### src/rtl/apb_initiator_pkg.sv
// Shared types and constants for the APB initiator and its timeout counter.
package apb_initiator_pkg;

   localparam int unsigned APB_ADDR_W        = 32;
   localparam int unsigned APB_DATA_W        = 32;
   localparam logic [31:0] TIMEOUT_DATA_DEF  = 32'hDEAD_0A5B;

   typedef enum logic [1:0] {
      IDLE,
      SETUP,
      ACCESS,
      RESP
   } apbInitStateT;

   typedef struct packed {
      logic [APB_ADDR_W-1:0] addr;
      logic                  write;
      logic [APB_DATA_W-1:0] wdata;
   } apbInitReqSt;

   typedef struct packed {
      logic [APB_DATA_W-1:0] rdata;
      logic                  err;
      logic                  timeout;
   } apbInitRspSt;

endpackage

### src/rtl/apb_init_timeout.sv
// Saturating up-counter with clear/enable and a terminal-count flag at LIMIT-1.
// LIMIT of zero disables the flag entirely.
module apb_init_timeout #(
   parameter int unsigned LIMIT = 256
) (
   input  logic clk,
   input  logic rst,
   input  logic clr,
   input  logic en,
   output logic expired
);

   localparam int unsigned CNT_W = (LIMIT == 0) ? 1 : $clog2(LIMIT + 1);
   localparam logic [CNT_W-1:0] TC = (LIMIT == 0) ? '0 : CNT_W'(LIMIT - 1);

   logic [CNT_W-1:0] cnt_q, cnt_d;

   always_comb begin
      cnt_d = cnt_q;
      if (clr) begin
         cnt_d = '0;
      end else if (en && (cnt_q != '1)) begin
         cnt_d = cnt_q + CNT_W'(1);
      end
   end

   always_ff @(posedge clk or posedge rst) begin
      if (rst) begin
         cnt_q <= '0;
      end else begin
         cnt_q <= cnt_d;
      end
   end

   assign expired = (LIMIT != 0) && (cnt_q == TC);

endmodule

### src/rtl/apb_initiator.sv
// Single-outstanding APB3 requester: valid/ready request in, SETUP/ACCESS cycle out,
// valid/ready response back, with alignment check and bus-hang abort.
//
// state  | meaning
// IDLE   | req_ready high, waiting for a request
// SETUP  | psel high, penable low, one cycle
// ACCESS | psel and penable high until pready or timeout
// RESP   | rsp_valid high, fields held until rsp_ready
module apb_initiator
   import apb_initiator_pkg::*;
#(
   parameter int unsigned        ADDR_W         = 32,
   parameter int unsigned        DATA_W         = 32,
   parameter int unsigned        TIMEOUT_CYCLES = 256,
   parameter logic [DATA_W-1:0]  TIMEOUT_DATA   = DATA_W'(TIMEOUT_DATA_DEF)
) (
   input  logic              clk,
   input  logic              rst,
   input  logic              req_valid,
   output logic              req_ready,
   input  logic [ADDR_W-1:0] req_addr,
   input  logic              req_write,
   input  logic [DATA_W-1:0] req_wdata,
   output logic              rsp_valid,
   input  logic              rsp_ready,
   output logic [DATA_W-1:0] rsp_rdata,
   output logic              rsp_err,
   output logic              rsp_timeout,
   output logic              psel,
   output logic              penable,
   output logic              pwrite,
   output logic [ADDR_W-1:0] paddr,
   output logic [DATA_W-1:0] pwdata,
   input  logic [DATA_W-1:0] prdata,
   input  logic              pready,
   input  logic              pslverr
);

   apbInitStateT      state_q, state_d;
   logic [ADDR_W-1:0] paddr_q, paddr_d;
   logic [DATA_W-1:0] pwdata_q, pwdata_d;
   logic              pwrite_q, pwrite_d;
   logic              psel_q, psel_d;
   logic              penable_q, penable_d;
   logic [DATA_W-1:0] rsp_rdata_q, rsp_rdata_d;
   logic              rsp_err_q, rsp_err_d;
   logic              rsp_timeout_q, rsp_timeout_d;
   logic              tmo_clr, tmo_en, tmo_expired;

   // Clearing on every accept covers SETUP entry; misaligned requests never reach ACCESS.
   assign tmo_clr = (state_q == IDLE) && req_valid;
   assign tmo_en  = (state_q == ACCESS) && !pready;

   apb_init_timeout #(
      .LIMIT (TIMEOUT_CYCLES)
   ) u_timeout (
      .clk     (clk),
      .rst     (rst),
      .clr     (tmo_clr),
      .en      (tmo_en),
      .expired (tmo_expired)
   );

   always_comb begin
      state_d       = state_q;
      paddr_d       = paddr_q;
      pwdata_d      = pwdata_q;
      pwrite_d      = pwrite_q;
      psel_d        = psel_q;
      penable_d     = penable_q;
      rsp_rdata_d   = rsp_rdata_q;
      rsp_err_d     = rsp_err_q;
      rsp_timeout_d = rsp_timeout_q;
      case (state_q)
         IDLE: begin
            if (req_valid) begin
               paddr_d  = req_addr;
               pwrite_d = req_write;
               pwdata_d = req_wdata;
               if (req_addr[1:0] != 2'b00) begin
                  state_d       = RESP;
                  rsp_rdata_d   = TIMEOUT_DATA;
                  rsp_err_d     = 1'b1;
                  rsp_timeout_d = 1'b0;
               end else begin
                  state_d = SETUP;
                  psel_d  = 1'b1;
               end
            end
         end
         SETUP: begin
            state_d   = ACCESS;
            penable_d = 1'b1;
         end
         ACCESS: begin
            // pready takes priority over a coincident timeout.
            if (pready) begin
               state_d       = RESP;
               psel_d        = 1'b0;
               penable_d     = 1'b0;
               rsp_rdata_d   = pwrite_q ? '0 : prdata;
               rsp_err_d     = pslverr;
               rsp_timeout_d = 1'b0;
            end else if (tmo_expired) begin
               state_d       = RESP;
               psel_d        = 1'b0;
               penable_d     = 1'b0;
               rsp_rdata_d   = TIMEOUT_DATA;
               rsp_err_d     = 1'b1;
               rsp_timeout_d = 1'b1;
            end
         end
         RESP: begin
            if (rsp_ready) begin
               state_d = IDLE;
            end
         end
         default: state_d = IDLE;
      endcase
   end

   always_ff @(posedge clk or posedge rst) begin
      if (rst) begin
         state_q       <= IDLE;
         paddr_q       <= '0;
         pwdata_q      <= '0;
         pwrite_q      <= 1'b0;
         psel_q        <= 1'b0;
         penable_q     <= 1'b0;
         rsp_rdata_q   <= '0;
         rsp_err_q     <= 1'b0;
         rsp_timeout_q <= 1'b0;
      end else begin
         state_q       <= state_d;
         paddr_q       <= paddr_d;
         pwdata_q      <= pwdata_d;
         pwrite_q      <= pwrite_d;
         psel_q        <= psel_d;
         penable_q     <= penable_d;
         rsp_rdata_q   <= rsp_rdata_d;
         rsp_err_q     <= rsp_err_d;
         rsp_timeout_q <= rsp_timeout_d;
      end
   end

   assign req_ready   = (state_q == IDLE) && !rst;
   assign rsp_valid   = (state_q == RESP);
   assign rsp_rdata   = rsp_rdata_q;
   assign rsp_err     = rsp_err_q;
   assign rsp_timeout = rsp_timeout_q;
   assign psel        = psel_q;
   assign penable     = penable_q;
   assign pwrite      = pwrite_q;
   assign paddr       = paddr_q;
   assign pwdata      = pwdata_q;

endmodule

### config.mk
export PLATFORM = asap7
export DESIGN_NAME = apb_initiator
export DESIGN_NICKNAME = d
export VERILOG_FILES = /design/src/rtl/apb_initiator_pkg.sv /design/src/rtl/apb_init_timeout.sv /design/src/rtl/apb_initiator.sv
export SDC_FILE = /design/constraint.sdc
export NUM_CORES = 1
export LEC_CHECK = 0
export BUFFER_PORTS_ARGS = -buffer_cell BUFx3_ASAP7_75t_R
export CAP_MARGIN = 40
export CORE_UTILIZATION = 45
export CORNER = TC
export CTS_BUF_LIST = BUFx4_ASAP7_75t_R BUFx8_ASAP7_75t_R
export CTS_CLUSTER_SIZE = 25
export DETAILED_ROUTE_END_ITERATION = 8
export GPL_TIMING_DRIVEN = 0
export PLACE_DENSITY_LB_ADDON = 0.12
export SYNTH_ARGS = -nofsm -noshare
export SYNTH_HDL_FRONTEND = slang
export SYNTH_SLANG_ARGS = --single-unit
### constraint.sdc
# times in ps, capacitances in fF
create_clock -name clk -period 1500 [get_ports clk]
set_input_delay 300 -clock clk [delete_from_list [all_inputs] [get_ports clk]]
set_output_delay 300 -clock clk [all_outputs]
set_load 2 [all_outputs]
Word level (Yosys, flattened, before mapping)
Index checks and enable logic that the tools add are counted.
{ "word_totals": {"output_inout_bits": 103, "reg_bits": 112, "in_bits": 103} }
{ "classes": {"eq_ne": 10, "mux": 29, "n_reduce_logical": 16, "n_addsub": 1} }
{ "op_table": {"columns": ["cell", "count"], "rows": [
  ["32-bit two-way mux", 5],
  ["32-bit case mux with 2 select lines", 1],
  ["9-bit two-way mux", 2],
  ["1-bit two-way mux", 11],
  ["2-bit two-way mux", 5],
  ["9-bit by 1-bit adder with 9-bit output, second input constant", 1],
  ["9-bit by 8-bit equality test with 1-bit output, second input constant", 1],
  ["9-bit != test, second input constant", 1],
  ["1-bit case mux with 2 select lines", 4],
  ["2-bit case mux with 4 select lines", 1],
  ["4-bit AND reduction", 2],
  ["2-bit nonzero test", 4],
  ["2-bit equality test, second input constant", 2],
  ["1-bit logical AND", 4],
  ["2-bit by 1-bit != test with 1-bit output, second input constant", 2],
  ["2-bit != test, second input constant", 2],
  ["2-bit AND reduction", 2],
  ["3-bit != test, second input constant", 1],
  ["3-bit AND reduction", 1],
  ["2-bit by 1-bit equality test with 1-bit output, second input constant", 1],
  ["1-bit zero test", 2],
  ["2-bit zero test", 1]
]} }

Depth between registers and ports, before layout
Gate-level depths: netlist of run 1.
{ "depth": {"word_depth": 5, "depth_mapped": 7, "ltp_nobuf": 4} }

By module
A second synthesis of run 1 with hierarchy kept.
{ "hier_totals": {"hier_cells": 488, "area_unflattened_um2": 74.081} }
{ "modules_own_cells": {"columns": ["mod", "area_per_inst_um2", "cells_each", "n_inst"], "rows": [
  ["apb_initiator", 66.791, 440, 1],
  ["apb_init_timeout", 7.290, 48, 1]
]} }

Least setup slack after synthesis of run 1
OpenSTA, ideal clock, no wires.
{ "synth_path": {"path_type": "input port to output port", "startpoint": "in rst", "endpoint": "out req_ready", "path_buffers": 0, "stages": 2, "required_ps": 1200.0, "t_arrival_ps": 703.7, "setup_slack_ps": 496.3, "path_cell_list": "INVx1 -> AND2x2"} }
{ "synth_between": {"elab_chain_cells": 2} }
{ "synth_lines": {"columns": ["item", "line_no", "text"], "rows": [
  ["start: declaration", "apb_initiator.sv:18", "input logic rst,"],
  ["1-bit zero test (no line)", null, null],
  ["1-bit logical AND", "apb_initiator.sv:146", "assign req_ready = (state_q == IDLE) && !rst;"],
  ["end: declaration", "apb_initiator.sv:20", "output logic req_ready,"]
]} }
No other way between the ends.

Final worst setup path of run 1
Ends and elaborated chain as after synthesis.

==> results of run 1 <==
## stage by stage
step           setup slack, ps  instances  hold WS, ps  utilization [%]
3_3_place_gp               368        897         56.7             61.5
3_5_place_dp               742        899         57.0             62.0
4_1_cts                    739        915         55.8             63.2
5_1_grt                    723        915         57.4             63.2
6_report                   734        915         55.2             63.2
2_1_floorplan              496        598         55.0                -
## worst reg2reg max path, delay by kind of cell (launching register included)
family / cells / stage delay (ps)
buffers and inverters: 2 / 46
AOI/OAI and AO/OA: 2 / 49
DFF: 1 / 77
and+or+nand+nor: 2 / 106
## kinds of logic (layout without fill, tap and decap cells)
family,count (synthesis),in the layout
compound gates,120,120
buf+inv,136,359
flops,112,112
other cells,1,112
simple gates,118,118
## synth_stat cells, types with 3 or more instances
library cell	number	area [µm²]
DFFASRHQNx1_ASAP7_75t_R	112	42.5
INVx1_ASAP7_75t_R	110	4.81
OA21x2_ASAP7_75t_R	67	6.84
OR2x2_ASAP7_75t_R	66	5.77
BUFx2_ASAP7_75t_R	22	1.60
NAND2x1_ASAP7_75t_R	22	1.92
AOI22x1_ASAP7_75t_R	20	2.92
AO22x2_ASAP7_75t_R	11	1.60
OR3x1_ASAP7_75t_R	9	0.787
AND3x1_ASAP7_75t_R	8	0.700
OAI21x1_ASAP7_75t_R	8	0.933
NOR2x1_ASAP7_75t_R	4	0.350
OR4x1_ASAP7_75t_R	4	0.408
AO22x1_ASAP7_75t_R	3	0.394
AOI21x1_ASAP7_75t_R	3	0.350
## power groups by stage
stage	Clock, mW	Combinational (mW)	Sequential (mW)
after detailed placement	0	0.251	0.174
after floorplan	0	0.170	0.171
final	0.0486	0.250	0.170
after global placement	0	0.247	0.173
after global routing	0.0522	0.261	0.172
after CTS	0.0495	0.252	0.170
## cell type report
cell class	count	area, µm²	area share (%)
Buffer	26	2.42	2.36
Clock buffer	14	1.72	1.68
Clock inverter	2	0.131	0.128
Inverter	110	4.84	4.72
Multi-Input combinational cell	238	24.6	23.9
Sequential cell	112	42.5	41.4
Tap cell	94	2.74	2.67
Tie cell	112	4.90	4.78
Timing Repair Buffer	207	18.8	18.3
## routing by layer
layer	share of wire, %	vias up	GRT usage (%)	wire length [µm]
M1	-	2066	-	-
M2	36	2990	20.0	601
M3	48	346	17.9	794
M4	9.1	131	3.74	151
M5	7.1	0	4.70	118
M6	0	0	0	0
M7	0	-	0	0
## how the worst max path moves through the flow
stage	depth (start not counted)	startpoint	end
floorplan	2	rst	req_ready
CTS	5	rst	req_ready
finish	5	rst	req_ready
global route	5	rst	req_ready
global placement	4	rst	req_ready
detailed placement	5	rst	req_ready
## flip-flops by register name (all words and copies together), names as in the netlist
register	flops
paddr	32
state_q	2
u_timeout.cnt_q	9
rsp_err	1
pwrite	1
rsp_timeout	1
penable	1
pwdata	32
psel	1
rsp_rdata	32
## placed cells by master, fill, tap and decap left out, types with 8 or more instances in the layout
cell and n:
AND3x1_ASAP7_75t_R 8, AO22x2_ASAP7_75t_R 11, AOI22x1_ASAP7_75t_R 20, BUFx2_ASAP7_75t_R 22, BUFx3_ASAP7_75t_R 205, BUFx4_ASAP7_75t_R 10
DFFASRHQNx1_ASAP7_75t_R 112, INVx1_ASAP7_75t_R 109, NAND2x1_ASAP7_75t_R 22, OA21x2_ASAP7_75t_R 67, OAI21x1_ASAP7_75t_R 8, OR2x2_ASAP7_75t_R 66
OR3x1_ASAP7_75t_R 9, TIEHIx1_ASAP7_75t_R 112
==> impl_metrics.env, run 1 <==
export IMPL_status="finished, final reports clean"
export IMPL_min_delay_worst_endpoint="rsp_rdata[30]$_DFFE_PP0P_"
export IMPL_core_rowCount=47
export IMPL_setup_tns_final_ps=0
export IMPL_synthesis_yosys_warnings=1
export IMPL_synth_seq_area_share_pct=57.2
export IMPL_final_nets=919
export IMPL_worstPathCellList="BUFx3 > INVx3 > BUFx24 > AND2x2 > BUFx3"
export IMPL_cts_root_buffer="BUFx4_ASAP7_75t_R"
export IMPL_cts_hold_buffers_added=0
export IMPL_globalRouteTotalUtil_pct=9.37
export IMPL_worst_clock_skew_ps=4.65
export IMPL_pwr_per_cell_area_nw_per_um2=4570
export IMPL_antennaDiodeCount=0
export IMPL_cts_setup_buffers=0
export IMPL_worst_ir_drop_vdd_v=0.00103
export IMPL_vias=5533
export IMPL_achievable_freq_ghz=1.31
export IMPL_worstPathArrival_ps=466
export IMPL_grt_overflow=0
export IMPL_worst_ep_required_time_ps=1200
export IMPL_die_area_um2=220
export IMPL_finalHoldViolCount=0
export IMPL_pwr_share_seq_pct=36.3
export IMPL_htree_levels=3
export IMPL_post_route_min_period_ps=766
export IMPL_max_cap_violations=0
export IMPL_nFillCells=921
export IMPL_worst_path_max_delay_cell="BUFx24_ASAP7_75t_R"
export IMPL_pwr_total_uw=469
export IMPL_min_period_over_period_pct=51.0
export IMPL_crit_top_cell="BUFx3_ASAP7_75t_R"
export IMPL_ios=206
export IMPL_dominant_combinational_cell_family_by_area_after_synthesis="compound AO/OA/AOI/OAI gates"
export IMPL_yosys_area_share_xor_xnor_pct=0
export IMPL_fraction_of_the_mapped_netlist_area_in_compound_gates_pct=18.9
export IMPL_number_of_global_route_vias_before_repair=5483
export IMPL_power_clock_fraction_pct=10.4
export IMPL_grt_max_degree=47
export IMPL_synth_async_sr_flop_share_pct=100
export IMPL_worstHoldPathCells=1
export IMPL_worstPathBufferInverterCount=4
export IMPL_place_hpwl_mm=1.31
export IMPL_number_of_buffers_between_clock_root_and_the_deepest_sink=2
export IMPL_synth_cells=487
export IMPL_synth_lib_cells_used_distinct=27
export IMPL_insertion_delay_to_the_later_sink_of_the_worst_skew_pair_ps=67
export IMPL_tritoncts="built"
export IMPL_cp_start_kind="input pin"
export IMPL_final_layout_size_suffix_gt1_share_pct=48.5
export IMPL_maxSlewHeadroom_pct=69.7
export IMPL_detailed_route_wire_length_mm=1.67
export IMPL_clock_sink_count=112
export IMPL_yosys_register_bits=112
export IMPL_gp_congestion=0.586
export IMPL_areaGrowthSynthToFinish_pct=38.1
export IMPL_reg2regPathDepth=6
export IMPL_synth_simple_gate_area_share_pct=14.1
export IMPL_synth_main_ff_cell="DFFASRHQNx1_ASAP7_75t_R"
export IMPL_clkTransAtPathRegs_ps=29
export IMPL_comb_power_share_pct=53.4
export IMPL_hp_start="rsp_rdata[30]$_DFFE_PP0P_"
export IMPL_min_delay_path_class="flop to flop"
export IMPL_cp_top_family="buffers and inverters"
export IMPL_wire_per_inst_um=1.82
export IMPL_grt_pass1_wl_mm=2.69
export IMPL_core_region_area_um2=162
export IMPL_crit_reg2reg_launch="u_timeout.cnt_q[1]$_DFFE_PP0P_"
export IMPL_regToRegEndpoint="rsp_rdata[31]$_DFFE_PP0P_"
export IMPL_ant_nets=0
export IMPL_detailedRoute_firstPassIterationCount=3
export IMPL_power_switching_uw=158
export IMPL_route_detailed_vias_per_inst=6.05
export IMPL_synth_fa_ha_area_share_pct=0
export IMPL_slew_worst_pin_ps=96.9
export IMPL_placement_io_buffers=205
export IMPL_power_switching_share_pct=33.8
export IMPL_finish_instance_area_um2=103
export IMPL_worst_setup_path_end_kind="primary output"
export IMPL_r2r_slack_ps=1203
export IMPL_die_y_um=14.8
export IMPL_ctsResizeCount=0
export IMPL_power_static_leakage_nw=74.8
export IMPL_power_report_internal_total_uw=310
export IMPL_worst_stage_delay_on_the_critical_path_ps=47
export IMPL_critPathMaxFanout=43
export IMPL_start_util_pct=45.7
export IMPL_timing_setup_critical_path_class="input pin to primary output"
export IMPL_post_synth_instance_area_um2=74.3
export IMPL_die_width_um=14.8
export IMPL_cts_buffers=9
export IMPL_setup_repair_after_global_routing_missed_its_margin="false"
export IMPL_drt_first_iter_violations=110
export IMPL_syn_mean_instance_area_um2=0.153
export IMPL_slew_violations=0
export IMPL_remaining_drc_errors=0
export IMPL_placedInstanceArea_um2=101
export IMPL_finalSetupViolations=0
Power figures use the tool's default switching activity.
==> inputs of run 2 (changes only) <==
ABC_AREA = 1   (was unset)
clock period = 724 ps   (was 1500 ps; I/O delays follow)
==> run 2 against run 1 <==
- area after synthesis rose by 6.3%
- clock skew is 0.70 ps lower
- non-clock buffer count unchanged
- clock power increased by 80%
- first-iteration DRC count down 32%
- via count up 6.1%
- synthesized cell count grew 19%
- critical path type is now flop to primary output
- largest cell class unchanged
- largest power group unchanged
- highest routed layer unchanged
==> impl_metrics.env, run 2 <==
export IMPL_power_report_internal_total_uw=573
export IMPL_synth_async_sr_flop_share_pct=100
export IMPL_min_period_over_period_pct=56.4
export IMPL_core_region_area_um2=171
export IMPL_yosys_top_cells_count="INVx1_ASAP7_75t_R (154), DFFASRHQNx1_ASAP7_75t_R (112), NOR2x1_ASAP7_75t_R (100)"
export IMPL_die_width_um=15.2
export IMPL_critPathMaxFanout=10
export IMPL_power_clock_fraction_pct=9.3
export IMPL_finish_utilization_pct=62.7
export IMPL_worst_setup_path_end_kind="primary output"
export IMPL_pwr_per_cell_area_nw_per_um2=8850
export IMPL_slew_violations=0
export IMPL_worst_ir_drop_vdd_v=0.00256
export IMPL_clkTransAtPathRegs_ps=31
export IMPL_core_rowCount=48
export IMPL_wire_per_inst_um=1.72
export IMPL_syn_mean_instance_area_um2=0.137
export IMPL_start_util_pct=46.3
export IMPL_comb_power_share_pct=52.9
export IMPL_worst_clock_skew_ps=3.95
export IMPL_synthTopCellsByArea="DFFASRHQNx1_ASAP7_75t_R (54%), NOR2x1_ASAP7_75t_R (11%), INVx1_ASAP7_75t_R (8.5%), AO21x1_ASAP7_75t_R (8.0%), AOI21x1_ASAP7_75t_R (4.3%)"
export IMPL_detailed_route_wire_length_mm=1.73
export IMPL_antennaDiodeCount=0
export IMPL_post_route_min_period_ps=408
export IMPL_reg2regPathDepth=6
export IMPL_final_nets=1011
export IMPL_maxSlewHeadroom_pct=69.3
export IMPL_nFillCells=939
export IMPL_mostFrequentLayoutCells="BUFx3_ASAP7_75t_R (214), INVx1_ASAP7_75t_R (153), DFFASRHQNx1_ASAP7_75t_R (112), TIEHIx1_ASAP7_75t_R (112), NOR2x1_ASAP7_75t_R (100)"
export IMPL_status="finished, final reports clean"
export IMPL_ios=206
export IMPL_setup_tns_final_ps=0
export IMPL_grt_max_degree=33
export IMPL_gp_congestion=0.575
export IMPL_detailedRoute_firstPassIterationCount=4
export IMPL_max_cap_violations=0
export IMPL_timing_setup_critical_path_class="flop to primary output"
export IMPL_grt_overflow=0
export IMPL_cts_root_buffer="BUFx4_ASAP7_75t_R"
export IMPL_cp_start_kind="flop"
export IMPL_areaGrowthSynthToFinish_pct=35.5
export IMPL_achievable_freq_ghz=2.45
export IMPL_remaining_drc_errors=0
export IMPL_synth_lib_cells_used_distinct=24
export IMPL_die_area_um2=233
export IMPL_ant_nets=0
export IMPL_ctsResizeCount=0
export IMPL_number_of_buffers_between_clock_root_and_the_deepest_sink=2
export IMPL_whs_ps=54.6
export IMPL_place_hpwl_mm=1.40
export IMPL_route_detailed_vias_per_inst=5.83
export IMPL_power_switching_share_pct=39.5
export IMPL_cts_buffers=9
export IMPL_placement_io_buffers=205
export IMPL_yosys_area_top_type="DFFASRHQNx1_ASAP7_75t_R"
export IMPL_htree_levels=3
export IMPL_worst_ep_required_time_ps=579
export IMPL_pwr_share_seq_pct=37.9
export IMPL_tritoncts="built"
export IMPL_slew_worst_pin_ps=98.2
export IMPL_globalRouteTotalUtil_pct=9.33
export IMPL_setup_repair_after_global_routing_missed_its_margin="false"
export IMPL_finalHoldViolCount=0
export IMPL_yosysMostFrequentCell="INVx1_ASAP7_75t_R"
export IMPL_insertion_delay_to_the_later_sink_of_the_worst_skew_pair_ps=65
export IMPL_pwr_total_uw=946
export IMPL_power_static_leakage_nw=75.0
export IMPL_grt_pass1_wl_mm=2.79
export IMPL_clock_sink_count=112
export IMPL_vias=5868
export IMPL_min_delay_path_class="flop to flop"
export IMPL_layout_cells_most_common="BUFx3_ASAP7_75t_R"
export IMPL_post_synth_instance_area_um2=79.0
export IMPL_yosys_register_bits=112
export IMPL_synth_seq_area_share_pct=53.8
export IMPL_die_y_um=15.2
export IMPL_finalSetupViolations=0
export IMPL_number_of_global_route_vias_before_repair=5825
export IMPL_synth_top_cell_area_share_pct=53.8
export IMPL_synthesis_yosys_warnings=1
export IMPL_cts_hold_buffers_added=0
export IMPL_cts_setup_buffers=0
export IMPL_worstPathArrival_ps=264
export IMPL_power_switching_uw=374
export IMPL_final_layout_size_suffix_gt1_share_pct=31.1
export IMPL_synth_main_ff_cell="DFFASRHQNx1_ASAP7_75t_R"
export IMPL_synth_cells=578
export IMPL_drt_first_iter_violations=75
export IMPL_worstHoldPathCells=1
run 2: cells by family (layout without fill, tap and decap cells):
kind of cell / count (synthesis) / count (layout) / synth area share [%]
buffers and inverters: 181 / 403 / 11.4
AO/OA/AOI/OAI: 143 / 143 / 18.2
AND/OR/NAND/NOR: 140 / 140 / 16.4
flip-flops: 112 / 112 / 53.8
other: 1 / 112 / 0.0554
XOR/XNOR: 1 / 1 / 0.203
run 2: final timing paths:
check / start / to / slack (ps)
setup reg to reg: state_q[1]$_DFFE_PP0P_ / paddr[22]$_DFFE_PP0P_ / 425
min in group asynchronous: rst / rsp_rdata[23]$_DFFE_PP0P_ / 90
max in group asynchronous: rst / paddr[14]$_DFFE_PP0P_ / 525
hold / removal: rsp_rdata[2]$_DFFE_PP0P_ / rsp_rdata[2]$_DFFE_PP0P_ / 55
setup / recovery: pwrite$_DFFE_PP0P_ / pwrite / 316
hold reg to reg: rsp_rdata[2]$_DFFE_PP0P_ / rsp_rdata[2]$_DFFE_PP0P_ / 55
run 2: critical path, stage by stage, from the launching register on:
cell and delay (ps):
DFFASRHQNx1_ASAP7_75t_R 79, INVx1_ASAP7_75t_R 46, BUFx2_ASAP7_75t_R 44, BUFx3_ASAP7_75t_R 26
run 2: metrics by stage:
step | instance area, µm² | cells | setup slack, ps
finish | 107 | 1007 | 316
global route | 107 | 1007 | 300
CTS | 107 | 1007 | 313
detailed placement | 106 | 993 | 380
global placement | 105 | 990 | 182
floorplan | 83.8 | 689 | 280
run 2: power groups by stage:
stage	Combinational, mW	Clock (mW)	Sequential [mW]
2_1_floorplan	0.332	0	0.358
3_3_place_gp	0.496	0	0.364
3_5_place_dp	0.503	0	0.365
4_1_cts	0.505	0.0895	0.359
5_1_grt	0.527	0.0946	0.364
6_report	0.500	0.0877	0.358
run 2: area by class of cell:
cell class / instances / area (µm²) / area share, %
repair buffers: 208 / 18.9 / 17.7
inverters: 156 / 6.88 / 6.43
flip-flops and latches: 112 / 42.5 / 39.7
tie cells: 112 / 4.90 / 4.58
well taps: 96 / 2.80 / 2.62
clock inverters: 3 / 0.233 / 0.218
plain buffers: 25 / 2.14 / 2.00
clock buffers: 11 / 1.20 / 1.12
multi-input cells: 284 / 27.5 / 25.7
run 2: layer usage:
metal | GRT usage [%] | up-vias | routed length [µm]
M2 | 20.5 | 3072 | 593
M7 | 0 | - | 0
M1 | - | 2265 | -
M4 | 3.13 | 133 | 209
M5 | 4.70 | 0 | 136
M6 | 0 | 0 | 0
M3 | 17.9 | 398 | 791
==> inputs of run 3 (changes only) <==
ABC_AREA = 0   (was 1)
clock period = 360 ps   (was 724 ps; I/O delays follow)
==> run 3 against run 2 <==
- non-clock buffer count unchanged
- die area down 5.2%
- sequential power up 97%
- cell count decreased by 9.1%
- routed wire length shrank 4.9%
- sequential share of layout area grew 1.7 points
==> impl_metrics.env, run 3 (same netlist as run 1, synthesis figures left out) <==
export IMPL_placement_io_buffers=205
export IMPL_grt_max_degree=41
export IMPL_r2r_slack_ps=64
export IMPL_ant_nets=0
export IMPL_pwr_per_cell_area_nw_per_um2=18900
export IMPL_number_of_buffers_between_clock_root_and_the_deepest_sink=2
export IMPL_grt_use_m3_pct=17.6
export IMPL_wire_per_inst_um=1.80
export IMPL_m2_usage_pct=20.1
export IMPL_finalHoldViolCount=0
export IMPL_reg2regPathDepth=6
export IMPL_post_route_min_period_ps=329
export IMPL_regToRegEndpoint="rsp_rdata[26]$_DFFE_PP0P_"
export IMPL_gp_congestion=0.605
export IMPL_clkTransAtPathRegs_ps=33
export IMPL_final_nets=919
export IMPL_cp_start_kind="flop"
export IMPL_globalRouteTotalUtil_pct=9.30
export IMPL_wl_m2_um=574
export IMPL_min_delay_path_class="input pin to flop"
export IMPL_cts_buffers=9
export IMPL_die_y_um=14.8
export IMPL_remaining_drc_errors=0
export IMPL_setup_tns_final_ps=0
export IMPL_min_period_over_period_pct=91.3
export IMPL_finalSetupViolations=0
export IMPL_insertion_delay_to_the_later_sink_of_the_worst_skew_pair_ps=66
export IMPL_worst_clock_skew_ps=4.15
export IMPL_worst_ir_drop_vdd_v=0.00442
export IMPL_worst_ep_required_time_ps=288
export IMPL_areaGrowthSynthToFinish_pct=38.0
export IMPL_mostFrequentLayoutCells="BUFx3_ASAP7_75t_R (205), DFFASRHQNx1_ASAP7_75t_R (112), TIEHIx1_ASAP7_75t_R (112)"
export IMPL_detailedRoute_firstPassIterationCount=4
export IMPL_tritoncts="built"
export IMPL_setup_repair_after_global_routing_missed_its_margin="false"
export IMPL_setup_slack_ps=31.2
export IMPL_ios=206
export IMPL_place_hpwl_mm=1.31
export IMPL_start_util_pct=45.7
export IMPL_setup_slack_after_placement_ps=64.6
export IMPL_cts_hold_buffers_added=0
export IMPL_crit_reg2reg_launch="u_timeout.cnt_q[1]$_DFFE_PP0P_"
export IMPL_vias=5477
export IMPL_maxSlewHeadroom_pct=60.5
export IMPL_critPathMaxFanout=10
export IMPL_grt_overflow=0
export IMPL_max_cap_violations=0
export IMPL_hp_start="pslverr"
export IMPL_worstPathArrival_ps=257
export IMPL_cts_root_buffer="BUFx4_ASAP7_75t_R"
export IMPL_power_static_leakage_nw=74.5
export IMPL_timing_setup_critical_path_class="flop to primary output"
export IMPL_finish_utilization_pct=63.1
export IMPL_htree_levels=3
export IMPL_worstHoldPathCells=3
export IMPL_core_rowCount=47
export IMPL_antennaDiodeCount=0
export IMPL_detailed_route_wire_length_mm=1.65
export IMPL_layout_cells_most_common="BUFx3_ASAP7_75t_R"
export IMPL_achievable_freq_ghz=3.04
export IMPL_die_width_um=14.8
export IMPL_slew_worst_pin_ps=126
export IMPL_drt_first_iter_violations=151
export IMPL_m3RoutedLength_um=775
export IMPL_clock_sink_count=112
export IMPL_most_utilized_layer_in_the_global_route_result="M2"
export IMPL_route_detailed_vias_per_inst=5.99
export IMPL_cts_setup_buffers=0
export IMPL_route_m4_wl_um=171
export IMPL_grt_util_m4_pct=3.67
export IMPL_ctsResizeCount=0
export IMPL_status="finished, final reports clean"
export IMPL_slew_violations=0
export IMPL_number_of_global_route_vias_before_repair=5457
export IMPL_grt_pass1_wl_mm=2.67
export IMPL_core_region_area_um2=162
export IMPL_worst_setup_path_end_kind="primary output"
export IMPL_min_delay_worst_endpoint="rsp_err$_DFFE_PP0P_"
export IMPL_final_layout_size_suffix_gt1_share_pct=48.5
export IMPL_die_area_um2=220
run 3: stage by stage:
step / std cells / area [µm²] / hold WS (ps) / total power [mW]
global route: 915 / 103 / 10.9 / 2.01
global placement: 897 / 99.8 / 56.6 / 1.75
CTS: 915 / 103 / 14.2 / 1.95
finish: 915 / 103 / 16.1 / 1.93
detailed placement: 899 / 101 / 57.0 / 1.77
floorplan: 598 / 79.2 / 55.0 / 1.42
run 3: routing by layer:
layer  share of wire, %  vias up
M1                    -     2066
M2                   35     2902
M3                   47      382
M4                   10      127
M5                  7.6        0
M6                    0        0
M7                    0        -
run 3: worst max-delay path by stage:
stage	end	slack [ps]	cells after the start	from
finish	req_ready	31	4	state_q[1]$_DFFE_PP0P_
global route	req_ready	19	4	state_q[1]$_DFFE_PP0P_
CTS	req_ready	30	4	state_q[1]$_DFFE_PP0P_
detailed placement	rsp_rdata[1]$_DFFE_PP0P_	65	6	u_timeout.cnt_q[1]$_DFFE_PP0P_
global placement	req_ready	-14	4	rst
floorplan	req_ready	58	2	rst
run 3: critical path, stage by stage, from the launching register on:
cell and delay, ps:
DFFASRHQNx1_ASAP7_75t_R 74, BUFx2_ASAP7_75t_R 41, AND2x2_ASAP7_75t_R 33, AND2x2_ASAP7_75t_R 22, BUFx3_ASAP7_75t_R 21
run 3: layout make-up:
type / count / area [µm²]
fill: 925 / 59.9
tie: 112 / 4.90
clock buffer: 10 / 1.09
timing repair buffer: 207 / 18.8
clock inverter: 6 / 0.714
multi-input combinational: 238 / 24.6
sequential: 112 / 42.5
tap: 94 / 2.74
inverter: 110 / 4.84
buffer: 26 / 2.42
run 3: where the power goes:
group | switching, mW | internal [mW]
clock network | 0.121 | 0.0630
logic | 0.467 | 0.575
registers | 0.0786 | 0.629
total | 0.666 | 1.27
